## config.mk

```make
export PLATFORM = asap7
export DESIGN_NAME = mul_seq_ctrl_flat
export DESIGN_NICKNAME = d
export VERILOG_FILES = /design/src/rtl/mul_seq_ctrl_if.sv /design/src/rtl/mul_seq_ctrl.sv /design/src/flat_wrapper.sv
export SDC_FILE = /design/constraint.sdc
export NUM_CORES = 1
export LEC_CHECK = 0
export ABC_CLOCK_PERIOD_IN_PS = 434
export BUFFER_PORTS_ARGS = -buffer_cell BUFx2_ASAP7_75t_R
export CAP_MARGIN = 20
export CELL_PAD_IN_SITES_DETAIL_PLACEMENT = 1
export CELL_PAD_IN_SITES_GLOBAL_PLACEMENT = 1
export CORE_MARGIN = 1
export CORE_UTILIZATION = 48
export CORNER = TC
export CTS_CLUSTER_DIAMETER = 8
export DETAILED_ROUTE_END_ITERATION = 10
export PLACE_DENSITY_LB_ADDON = 0.1
export REMOVE_ABC_BUFFERS = 1
export SYNTH_ARGS = -nofsm -noshare
export SYNTH_HDL_FRONTEND = slang
export SYNTH_SLANG_ARGS = --single-unit
export TNS_END_PERCENT = 1
```

## constraint.sdc

```tcl
# times in ps, capacitances in fF
create_clock -name clk -period 434 [get_ports clk]
set_input_delay 0 -clock clk [delete_from_list [all_inputs] [get_ports clk]]
set_output_delay 0 -clock clk [all_outputs]
set_load 10 [all_outputs]
```

## src/rtl/mul_seq_ctrl_if.sv

```systemverilog
// Handshake between the execute stage (master) and the multiply sequencer (slave).
// The product_hi signal exists only when MUL_HI_EN is defined.
interface mul_seq_ctrl_if #(
    parameter int WIDTH = 32
);
    logic             execute;
    logic [2:0]       alu_ctrl;
    logic             flush;
    logic [WIDTH-1:0] multiplier;
    logic [WIDTH-1:0] multiplicand;
    logic             stall;
    logic             busy;
    logic             result_valid;
    logic [WIDTH-1:0] product;
`ifdef MUL_HI_EN
    logic [WIDTH-1:0] product_hi;

    modport master (
        output execute, alu_ctrl, flush, multiplier, multiplicand,
        input  stall, busy, result_valid, product, product_hi
    );

    modport slave (
        input  execute, alu_ctrl, flush, multiplier, multiplicand,
        output stall, busy, result_valid, product, product_hi
    );
`else
    modport master (
        output execute, alu_ctrl, flush, multiplier, multiplicand,
        input  stall, busy, result_valid, product
    );

    modport slave (
        input  execute, alu_ctrl, flush, multiplier, multiplicand,
        output stall, busy, result_valid, product
    );
`endif
endinterface

```

## src/rtl/mul_seq_ctrl.sv

```systemverilog
// Radix-2 shift-add multiply sequencer that stalls the pipeline for WIDTH+1 cycles.
// Optional feature macro MUL_HI_EN keeps the full 2*WIDTH accumulator and drives product_hi.
module mul_seq_ctrl #(
    parameter int         WIDTH  = 32,
    parameter logic [2:0] MUL_OP = 3'b001
) (
    input  logic          clk,
    input  logic          rst_n,
    mul_seq_ctrl_if.slave bus
);
    localparam int CW = (WIDTH > 1) ? $clog2(WIDTH) : 1;
`ifdef MUL_HI_EN
    localparam int AW = 2 * WIDTH;
`else
    // Only the low product half is visible, so the upper half is never built.
    localparam int AW = WIDTH;
`endif

    typedef enum logic [1:0] {IDLE, BUSY, DONE} state_t;

    state_t           state;
    state_t           state_next;
    logic [AW-1:0]    acc;
    logic [AW-1:0]    mcand;
    logic [WIDTH-1:0] mplier;
    logic [CW-1:0]    count;
    logic             start;
    logic             accept;
    logic             last_iter;

    assign start     = bus.execute && (bus.alu_ctrl == MUL_OP);
    assign accept    = start && !bus.flush;
    assign last_iter = (count == CW'(WIDTH - 1));

    always_ff @(posedge clk or negedge rst_n) begin
        if (!rst_n) begin
            state <= IDLE;
        end else begin
            state <= state_next;
        end
    end

    always_comb begin
        state_next = state;
        if (bus.flush) begin
            state_next = IDLE;
        end else begin
            case (state)
                IDLE:    if (start) state_next = BUSY;
                BUSY:    if (last_iter) state_next = DONE;
                DONE:    state_next = IDLE;
                default: state_next = IDLE;
            endcase
        end
    end

    always_comb begin
        bus.stall        = 1'b0;
        bus.busy         = (state == BUSY);
        bus.result_valid = (state == DONE);
        bus.product      = '0;
`ifdef MUL_HI_EN
        bus.product_hi   = '0;
`endif
        if (!bus.flush) begin
            bus.stall = ((state == IDLE) && start) || (state == BUSY);
        end
        if (state == DONE) begin
            bus.product    = acc[WIDTH-1:0];
`ifdef MUL_HI_EN
            bus.product_hi = acc[AW-1:WIDTH];
`endif
        end
    end

    always_ff @(posedge clk or negedge rst_n) begin
        if (!rst_n) begin
            acc    <= '0;
            mcand  <= '0;
            mplier <= '0;
            count  <= '0;
        end else if (bus.flush) begin
            acc   <= '0;
            count <= '0;
        end else begin
            case (state)
                IDLE: begin
                    if (accept) begin
                        acc    <= '0;
                        count  <= '0;
                        mcand  <= AW'(bus.multiplicand);
                        mplier <= bus.multiplier;
                    end
                end
                BUSY: begin
                    if (mplier[0]) begin
                        acc <= acc + mcand;
                    end
                    mcand  <= mcand << 1;
                    mplier <= mplier >> 1;
                    count  <= count + CW'(1);
                end
                default: ;
            endcase
        end
    end
endmodule
```

## src/flat_wrapper.sv

```systemverilog
// flat-port wrapper written by rule: the top's interface ports become plain ports
module mul_seq_ctrl_flat 
#(
    parameter int         WIDTH  = 32,
    parameter logic [2:0] MUL_OP = 3'b001
)
  (clk, rst_n, bus_execute, bus_alu_ctrl, bus_flush, bus_multiplier, bus_multiplicand, bus_stall, bus_busy, bus_result_valid, bus_product);
  mul_seq_ctrl_if #(.WIDTH(WIDTH)) bus_i ();
  input  logic clk;
  input  logic rst_n;
  input wire logic [$bits(bus_i.execute)-1:0] bus_execute;
  input wire logic [$bits(bus_i.alu_ctrl)-1:0] bus_alu_ctrl;
  input wire logic [$bits(bus_i.flush)-1:0] bus_flush;
  input wire logic [$bits(bus_i.multiplier)-1:0] bus_multiplier;
  input wire logic [$bits(bus_i.multiplicand)-1:0] bus_multiplicand;
  output wire logic [$bits(bus_i.stall)-1:0] bus_stall;
  output wire logic [$bits(bus_i.busy)-1:0] bus_busy;
  output wire logic [$bits(bus_i.result_valid)-1:0] bus_result_valid;
  output wire logic [$bits(bus_i.product)-1:0] bus_product;
  assign bus_i.execute = bus_execute;
  assign bus_i.alu_ctrl = bus_alu_ctrl;
  assign bus_i.flush = bus_flush;
  assign bus_i.multiplier = bus_multiplier;
  assign bus_i.multiplicand = bus_multiplicand;
  assign bus_stall = bus_i.stall;
  assign bus_busy = bus_i.busy;
  assign bus_result_valid = bus_i.result_valid;
  assign bus_product = bus_i.product;
  mul_seq_ctrl #(.WIDTH(WIDTH), .MUL_OP(MUL_OP)) u_core (.clk(clk), .rst_n(rst_n), .bus(bus_i));
endmodule
```

; Word level (Yosys, flattened, before mapping)
; Cells that the tools add are included.
[word_totals]
latchBits = 0
regBits = 103
mem_bits_ro = 0
memories = 0
mem_bits_rw = 0
output_inout_bits = 35
wordCells = 46
[op_classes]
n_reduce_logical = 12
bitwise_logic = 1
n_eq_ne = 9
n_lt_le_gt_ge = 0
multipliers = 0
n_div = 0
shift = 0
add_sub_neg = 2
muxes = 17
[op_table]
columns = cell, n
row1 = $mux W32, 6
row2 = $pmux W32 S2, 3
row3 = $add A32 B32 Y32, 1
row4 = $ne A3 B2 Y1 const B, 4
row5 = $mux W5, 2
row6 = $pmux W5 S2, 1
row7 = $mux W2, 3
row8 = $reduce_and A3 Y1, 2
row9 = $add A5 B1 Y5 const B, 1
row10 = $eq A5 B5 Y1 const B, 1
row11 = $pmux W2 S2, 1
row12 = $reduce_and A2 Y1, 2
row13 = $eq A3 B1 Y1 const B, 1
row14 = $logic_and A1 B1 Y1, 3
row15 = $reduce_bool A3 Y1, 1
row16 = $eq A2 B1 Y1 const B, 1
row17 = $eq A2 B2 Y1 const B, 1
row18 = $logic_not A2 Y1, 1
row19 = $ne A2 B1 Y1 const B, 1
row20 = $reduce_bool A2 Y1, 1
row21 = $logic_not A1 Y1, 1
row22 = $logic_or A1 B1 Y1, 1
row23 = $mux W1, 1
row24 = $not A1 Y1, 1

; Longest topological paths before layout
[logic_depth]
depth_word = 6
depth_mapped = 10
depth_no_buf = 9

; Least setup slack after synthesis
; No wires, ideal clock.
[synth_timing]
path_kind = register -> register
from = register u_core.acc[3]
to = register u_core.acc[31]
path_stages_with_launch = 10
slack_ps = 50.1
t_arrival_ps = 375.3
synth_period_minus_slack_ps = 383.9
path_buffers = 0
cell_sequence = DFFASRHQNx1 > XNOR2x1 > OR4x1 > OA21x2 > AND2x4 > OA21x2 > OA31x2 > AO221x1 > OA211x2 > AO221x2
[synth_between]
elab_chain_cells = 4
[synth_lines]
columns = element, line
row1 = start: declaration, mul_seq_ctrl.sv:23  ; logic [AW-1:0] acc;
row2 = start signal: assignment, mul_seq_ctrl.sv:97  ; acc <= acc + mcand;
row3 = $add A32 B32 Y32, mul_seq_ctrl.sv:97
row4 = $mux W32, mul_seq_ctrl.sv:96  ; if (mplier[0]) begin
row5 = $pmux W32 S2, mul_seq_ctrl.sv:86  ; case (state)
row6 = $mux W32, mul_seq_ctrl.sv:82  ; end else if (bus.flush) begin
; Every way passes these cells. The select of a mux whose other input is x is not followed.
; A chain may end at the register's enable or synchronous reset.

; Worst setup path in the final report
[layout_timing]
from = register u_core.acc[4]
to = register u_core.acc[31]
; Same word-level chain as after synthesis.

==> report_table.html <==
<table>
<tr><th>Metric</th><th>Value</th></tr>
<tr><th colspan="2">Outcome</th></tr>
<tr><td>Result of the run</td><td>finished clean</td></tr>
<tr><th colspan="2">Timing</th></tr>
<tr><td>Clock Skew</td><td>6.580 ps</td></tr>
<tr><td>Final setup fails</td><td>0</td></tr>
<tr><td>Final hold vios</td><td>0</td></tr>
<tr><td>Share of the cycle needed by the critical path after routing</td><td>roughly 95%</td></tr>
<tr><td>Crit path time final</td><td>411.5 ps</td></tr>
<tr><td>Worst rel slew slack</td><td>32.98%</td></tr>
<tr><td>Sum of negative setup slack</td><td>0 ps</td></tr>
<tr><td>Tightest Pin Transition</td><td>214.5 ps</td></tr>
<tr><td>Highest achievable clock rate</td><td>2.430 GHz</td></tr>
<tr><td>Final number of max-transition violations</td><td>0</td></tr>
<tr><td>Setup repair after global routing missed its margin</td><td>no</td></tr>
<tr><th colspan="2">Pwr</th></tr>
<tr><td>Clk pwr share</td><td>12.6%</td></tr>
<tr><td>Power density over the cells</td><td>9365 nW/um^2</td></tr>
<tr><td>Leakage power of the design</td><td>0.1166 uW</td></tr>
<tr><td>Switch share</td><td>41.37%</td></tr>
<tr><td>Internal power of the cells</td><td>797.3 uW</td></tr>
<tr><td>Maximum vdd ir drop</td><td>3.521 mV</td></tr>
<tr><td>Share of total power in sequential cells</td><td>30.8%</td></tr>
<tr><td>Relative contribution of combinational cells to total power</td><td>56.6%</td></tr>
<tr><td>Net switching power</td><td>562.8 uW</td></tr>
<tr><th colspan="2">GRT</th></tr>
<tr><td>Maximum number of pins on one net before global-route repair</td><td>95</td></tr>
<tr><td>Overflow left after global routing</td><td>0</td></tr>
<tr><td>Via count of the first global-routing pass</td><td>9119</td></tr>
<tr><td>Wire length of the first global-routing pass</td><td>4510 um</td></tr>
<tr><td>Global Route Usage Sum</td><td>11.23%</td></tr>
<tr><th colspan="2">CTS</th></tr>
<tr><td>Post-CTS repair timing setup buffer count</td><td>0</td></tr>
<tr><td>Max Buffers Root-to-Sink</td><td>2</td></tr>
<tr><td>Worst-path clk slew</td><td>34 ps</td></tr>
<tr><td>Post-CTS Hold Fix Bufs</td><td>174</td></tr>
<tr><td>Clock latency on the worst-skew pair</td><td>70 ps</td></tr>
<tr><td>Cell at the root of the clock tree</td><td>BUFx4_ASAP7_75t_R</td></tr>
<tr><td>Number of buffers created by CTS</td><td>9</td></tr>
<tr><td>TritonCTS Sinks</td><td>103</td></tr>
<tr><td>CTS tree</td><td>done</td></tr>
<tr><td>Level count of the clock H-tree</td><td>3</td></tr>
<tr><th colspan="2">Routing</th></tr>
<tr><td>DRC errors left</td><td>0</td></tr>
<tr><td>Total via count after detailed routing</td><td>9374</td></tr>
<tr><td>Detailed-route wire length</td><td>2813 um</td></tr>
<tr><td>Detailed Routing Iterations Pass 1</td><td>3</td></tr>
<tr><td>Post-route ant nets</td><td>0</td></tr>
<tr><td>Per-cell routed wire length</td><td>2.110 um</td></tr>
<tr><td>Detail-routed via count per cell</td><td>7.032</td></tr>
<tr><td>DR iter-0 viols</td><td>318</td></tr>
<tr><th colspan="2">Synth</th></tr>
<tr><td>Post-synthesis area per instance</td><td>0.1358 um^2</td></tr>
<tr><td>Synth Flop Type</td><td>DFFASRHQNx1_ASAP7_75t_R</td></tr>
<tr><td>Largest area contributor in the synthesized netlist</td><td>DFFASRHQNx1_ASAP7_75t_R</td></tr>
<tr><td>Synth area leaders</td><td>DFFASRHQNx1_ASAP7_75t_R, OA211x2_ASAP7_75t_R, NAND2x1_ASAP7_75t_R</td></tr>
<tr><td>Cell area after technology mapping</td><td>117.0 um^2</td></tr>
<tr><td>Warnings from Yosys</td><td>1</td></tr>
<tr><td>Most frequent cell after synthesis</td><td>DFFASRHQNx1_ASAP7_75t_R</td></tr>
<tr><td>Syn Inst Count</td><td>around 860</td></tr>
<tr><td>Leading cell types by count after synthesis</td><td>DFFASRHQNx1_ASAP7_75t_R, NAND2x1_ASAP7_75t_R, OA211x2_ASAP7_75t_R</td></tr>
<tr><td>Fraction of registers with async set or reset after synthesis</td><td>between 90% and 100%</td></tr>
<tr><td>Number of register bits inferred by synthesis</td><td>103</td></tr>
<tr><td>Share of the yosys chip area belonging to registers</td><td>33.36%</td></tr>
<tr><td>Number of unique standard cell types used by synthesis</td><td>39</td></tr>
<tr><td>Yosys top cell area share</td><td>33.36%</td></tr>
<tr><th colspan="2">Setup path</th></tr>
<tr><td>CP cell instances</td><td>XNOR2x1, OR4x1, OA21x2, AND2x4, OA21x2, OA31x2, AO221x1, OA211x2, AO221x2</td></tr>
<tr><td>Most repeated library cell on the critical path</td><td>OA21x2_ASAP7_75t_R</td></tr>
<tr><td>Endpoint required time on the critical path</td><td>498 ps</td></tr>
<tr><td>Kind of cell adding the most delay to the critical path</td><td>compound AO/OA/AOI/OAI gates</td></tr>
<tr><td>Nature of the critical path startpoint</td><td>flop</td></tr>
<tr><td>Critical Path End Type</td><td>flop</td></tr>
<tr><td>Maximum single-stage delay on the critical path</td><td>94 ps</td></tr>
<tr><td>Reg-to-reg setup timing slack</td><td>22 ps</td></tr>
<tr><td>Highest net fanout along the worst path</td><td>7</td></tr>
<tr><td>Capture point of the worst reg-to-reg path</td><td>u_core.acc[31]</td></tr>
<tr><td>Cell with the largest stage delay on the worst path</td><td>DFFASRHQNx1_ASAP7_75t_R</td></tr>
<tr><td>R2r startpoint</td><td>u_core.acc[4]</td></tr>
<tr><td>Arrival time worst endpoint</td><td>~480 ps</td></tr>
<tr><td>Worst path bufs/invs</td><td>0</td></tr>
<tr><td>Worst R2R Path Depth</td><td>9</td></tr>
<tr><td>Type of the setup path with the least slack</td><td>reg2reg</td></tr>
<tr><th colspan="2">Finish</th></tr>
<tr><td>Share of layout cells above drive strength 1</td><td>between 40% and 50%</td></tr>
<tr><td>Non-Filler Instances</td><td>1333</td></tr>
<tr><td># diodes</td><td>0</td></tr>
<tr><td>Number of nets at the end of the flow</td><td>around 1300</td></tr>
<tr><td>Signed area change from the synthesized netlist to the final layout</td><td>24.09%</td></tr>
<tr><th colspan="2">Floorplan</th></tr>
<tr><td>Core region area</td><td>239.3 um^2</td></tr>
<tr><td>Initial Utilization</td><td>48.90%</td></tr>
<tr><td>Cell row count</td><td>57</td></tr>
<tr><td>Area of the die</td><td>about 310 um^2</td></tr>
<tr><td>Vertical extent of the die</td><td>around 18 um</td></tr>
<tr><td>Die Width</td><td>17.62 um</td></tr>
<tr><td>Number of top-level design ports</td><td>106</td></tr>
<tr><th colspan="2">Min path</th></tr>
<tr><td>Endpoint of the worst hold-timing path</td><td>u_core.mcand[1]</td></tr>
<tr><td>Hold path start</td><td>bus_multiplicand[1]</td></tr>
<tr><td>Worst hold-check path type</td><td>in2reg</td></tr>
<tr><td>Number of cells on the worst hold path</td><td>6</td></tr>
<tr><th colspan="2">Placement</th></tr>
<tr><td>Input/output buffers</td><td>105</td></tr>
<tr><td>Final weighted congestion in routability-driven placement</td><td>0.5786</td></tr>
<tr><td>Number of cells after detailed placement</td><td>1141</td></tr>
<tr><td>Post-DP HPWL</td><td>1839 um</td></tr>
<tr><th colspan="2">Flow run</th></tr>
<tr><td>Number of maximum-capacitance violations</td><td>0</td></tr>
</table>
tightest hold or removal path: stages:
cell and delay [ps]:
BUFx2_ASAP7_75t_R 15, BUFx2_ASAP7_75t_R 17, BUFx2_ASAP7_75t_R 18, NAND2x1_ASAP7_75t_R 10
OA211x2_ASAP7_75t_R 23, AOI21x1_ASAP7_75t_R 8
cells in the final DEF (no fill, tap or decap), types with 5 or more instances in the layout:
master	Yosys	final
MAJx2_ASAP7_75t_R	26	26
BUFx2_ASAP7_75t_R	70	279
BUFx4_ASAP7_75t_R	1	9
AND3x1_ASAP7_75t_R	44	44
AOI21x1_ASAP7_75t_R	68	68
NOR2x1_ASAP7_75t_R	28	28
INVx1_ASAP7_75t_R	45	44
BUFx3_ASAP7_75t_R	5	33
NAND2x1_ASAP7_75t_R	94	94
AND2x2_ASAP7_75t_R	25	25
TIEHIx1_ASAP7_75t_R	1	103
OA21x2_ASAP7_75t_R	49	49
AO21x1_ASAP7_75t_R	42	42
OA211x2_ASAP7_75t_R	73	73
XNOR2x2_ASAP7_75t_R	24	24
OR4x1_ASAP7_75t_R	5	5
DFFASRHQNx1_ASAP7_75t_R	103	103
OAI21x1_ASAP7_75t_R	38	38
AO211x2_ASAP7_75t_R	5	5
OA22x2_ASAP7_75t_R	5	5
XOR2x2_ASAP7_75t_R	33	33
AND4x1_ASAP7_75t_R	7	7
OR3x1_ASAP7_75t_R	23	23
OR2x2_ASAP7_75t_R	19	19
cells by family (layout without fill, tap and decap cells):
logic type / after synthesis / in the layout / share of synthesized area [%]
compound gates: 297 / 297 / 29.29
simple gates: 251 / 251 / 19.27
buf+inv: 123 / 378 / 6.751
flops: 103 / 103 / 33.36
xor+xnor: 60 / 60 / 8.259
fa+ha+maj: 27 / 27 / 3.039
other cells: 1 / 103 / 0.03737
final cells by class:
class	count	area, um^2
tie cells	103	4.505
flip-flops and latches	103	39.05
repair buffers	317	24.10
fillers	1864	94.10
multi-input cells	635	70.06
inverters	45	1.983
clock inverters	5	0.9331
clock buffers	11	1.298
well taps	114	3.324
per-layer routing:
layer	routed length [um]	share of wire, %	up-vias	global-route usage [%]
M1	-	-	3590	-
M2	1055	38	5300	25.19
M3	1485	53	423	24.62
M4	208	7.4	61	2.454
M5	64	2.3	0	2.143
M6	0	0	0	0
M7	0	0	-	0
registers in the layout, summed over array words and instances, names as in the netlist:
signal         cells
u_core.state       2
u_core.count       5
u_core.acc        32
u_core.mcand      32
u_core.mplier     32
per-stage QoR:
stage               instance area, um^2  power, uW  setup WS (ps)  hold WS [ps]  util [%]
finish                            145.2       1360          22.45         2.824     60.68
global route                      145.2       1410          11.98       0.09160     60.68
detailed placement                130.1       1163          27.49         29.64     54.35
floorplan                         115.6       1047         -449.1        -21.16         -
CTS                               145.1       1357          22.28       0.02667     60.62
global placement                  130.1       1157          34.06         29.25     54.35
worst max path at each step:
stage / from / endpoint / slack [ps] / depth (start not counted)
floorplan: u_core.state[0] / u_core.mcand[10] / -449 / 6
finish: u_core.acc[4] / u_core.acc[31] / 22 / 9
detailed placement: u_core.acc[4] / u_core.acc[31] / 27 / 9
global route: u_core.acc[4] / u_core.acc[31] / 12 / 9
CTS: u_core.acc[4] / u_core.acc[31] / 22 / 9
global placement: u_core.acc[4] / u_core.acc[31] / 34 / 9
power by group through the flow:
| stage | clock network (uW) | registers, uW | logic [uW] |
|---|---|---|---|
| global placement | 0 | 424 | 733 |
| floorplan | 0 | 441 | 605 |
| CTS | 173 | 417 | 767 |
| detailed placement | 0 | 426 | 737 |
| global route | 181 | 424 | 804 |
| finish | 172 | 419 | 770 |
(Power assumes the default switching activity.)
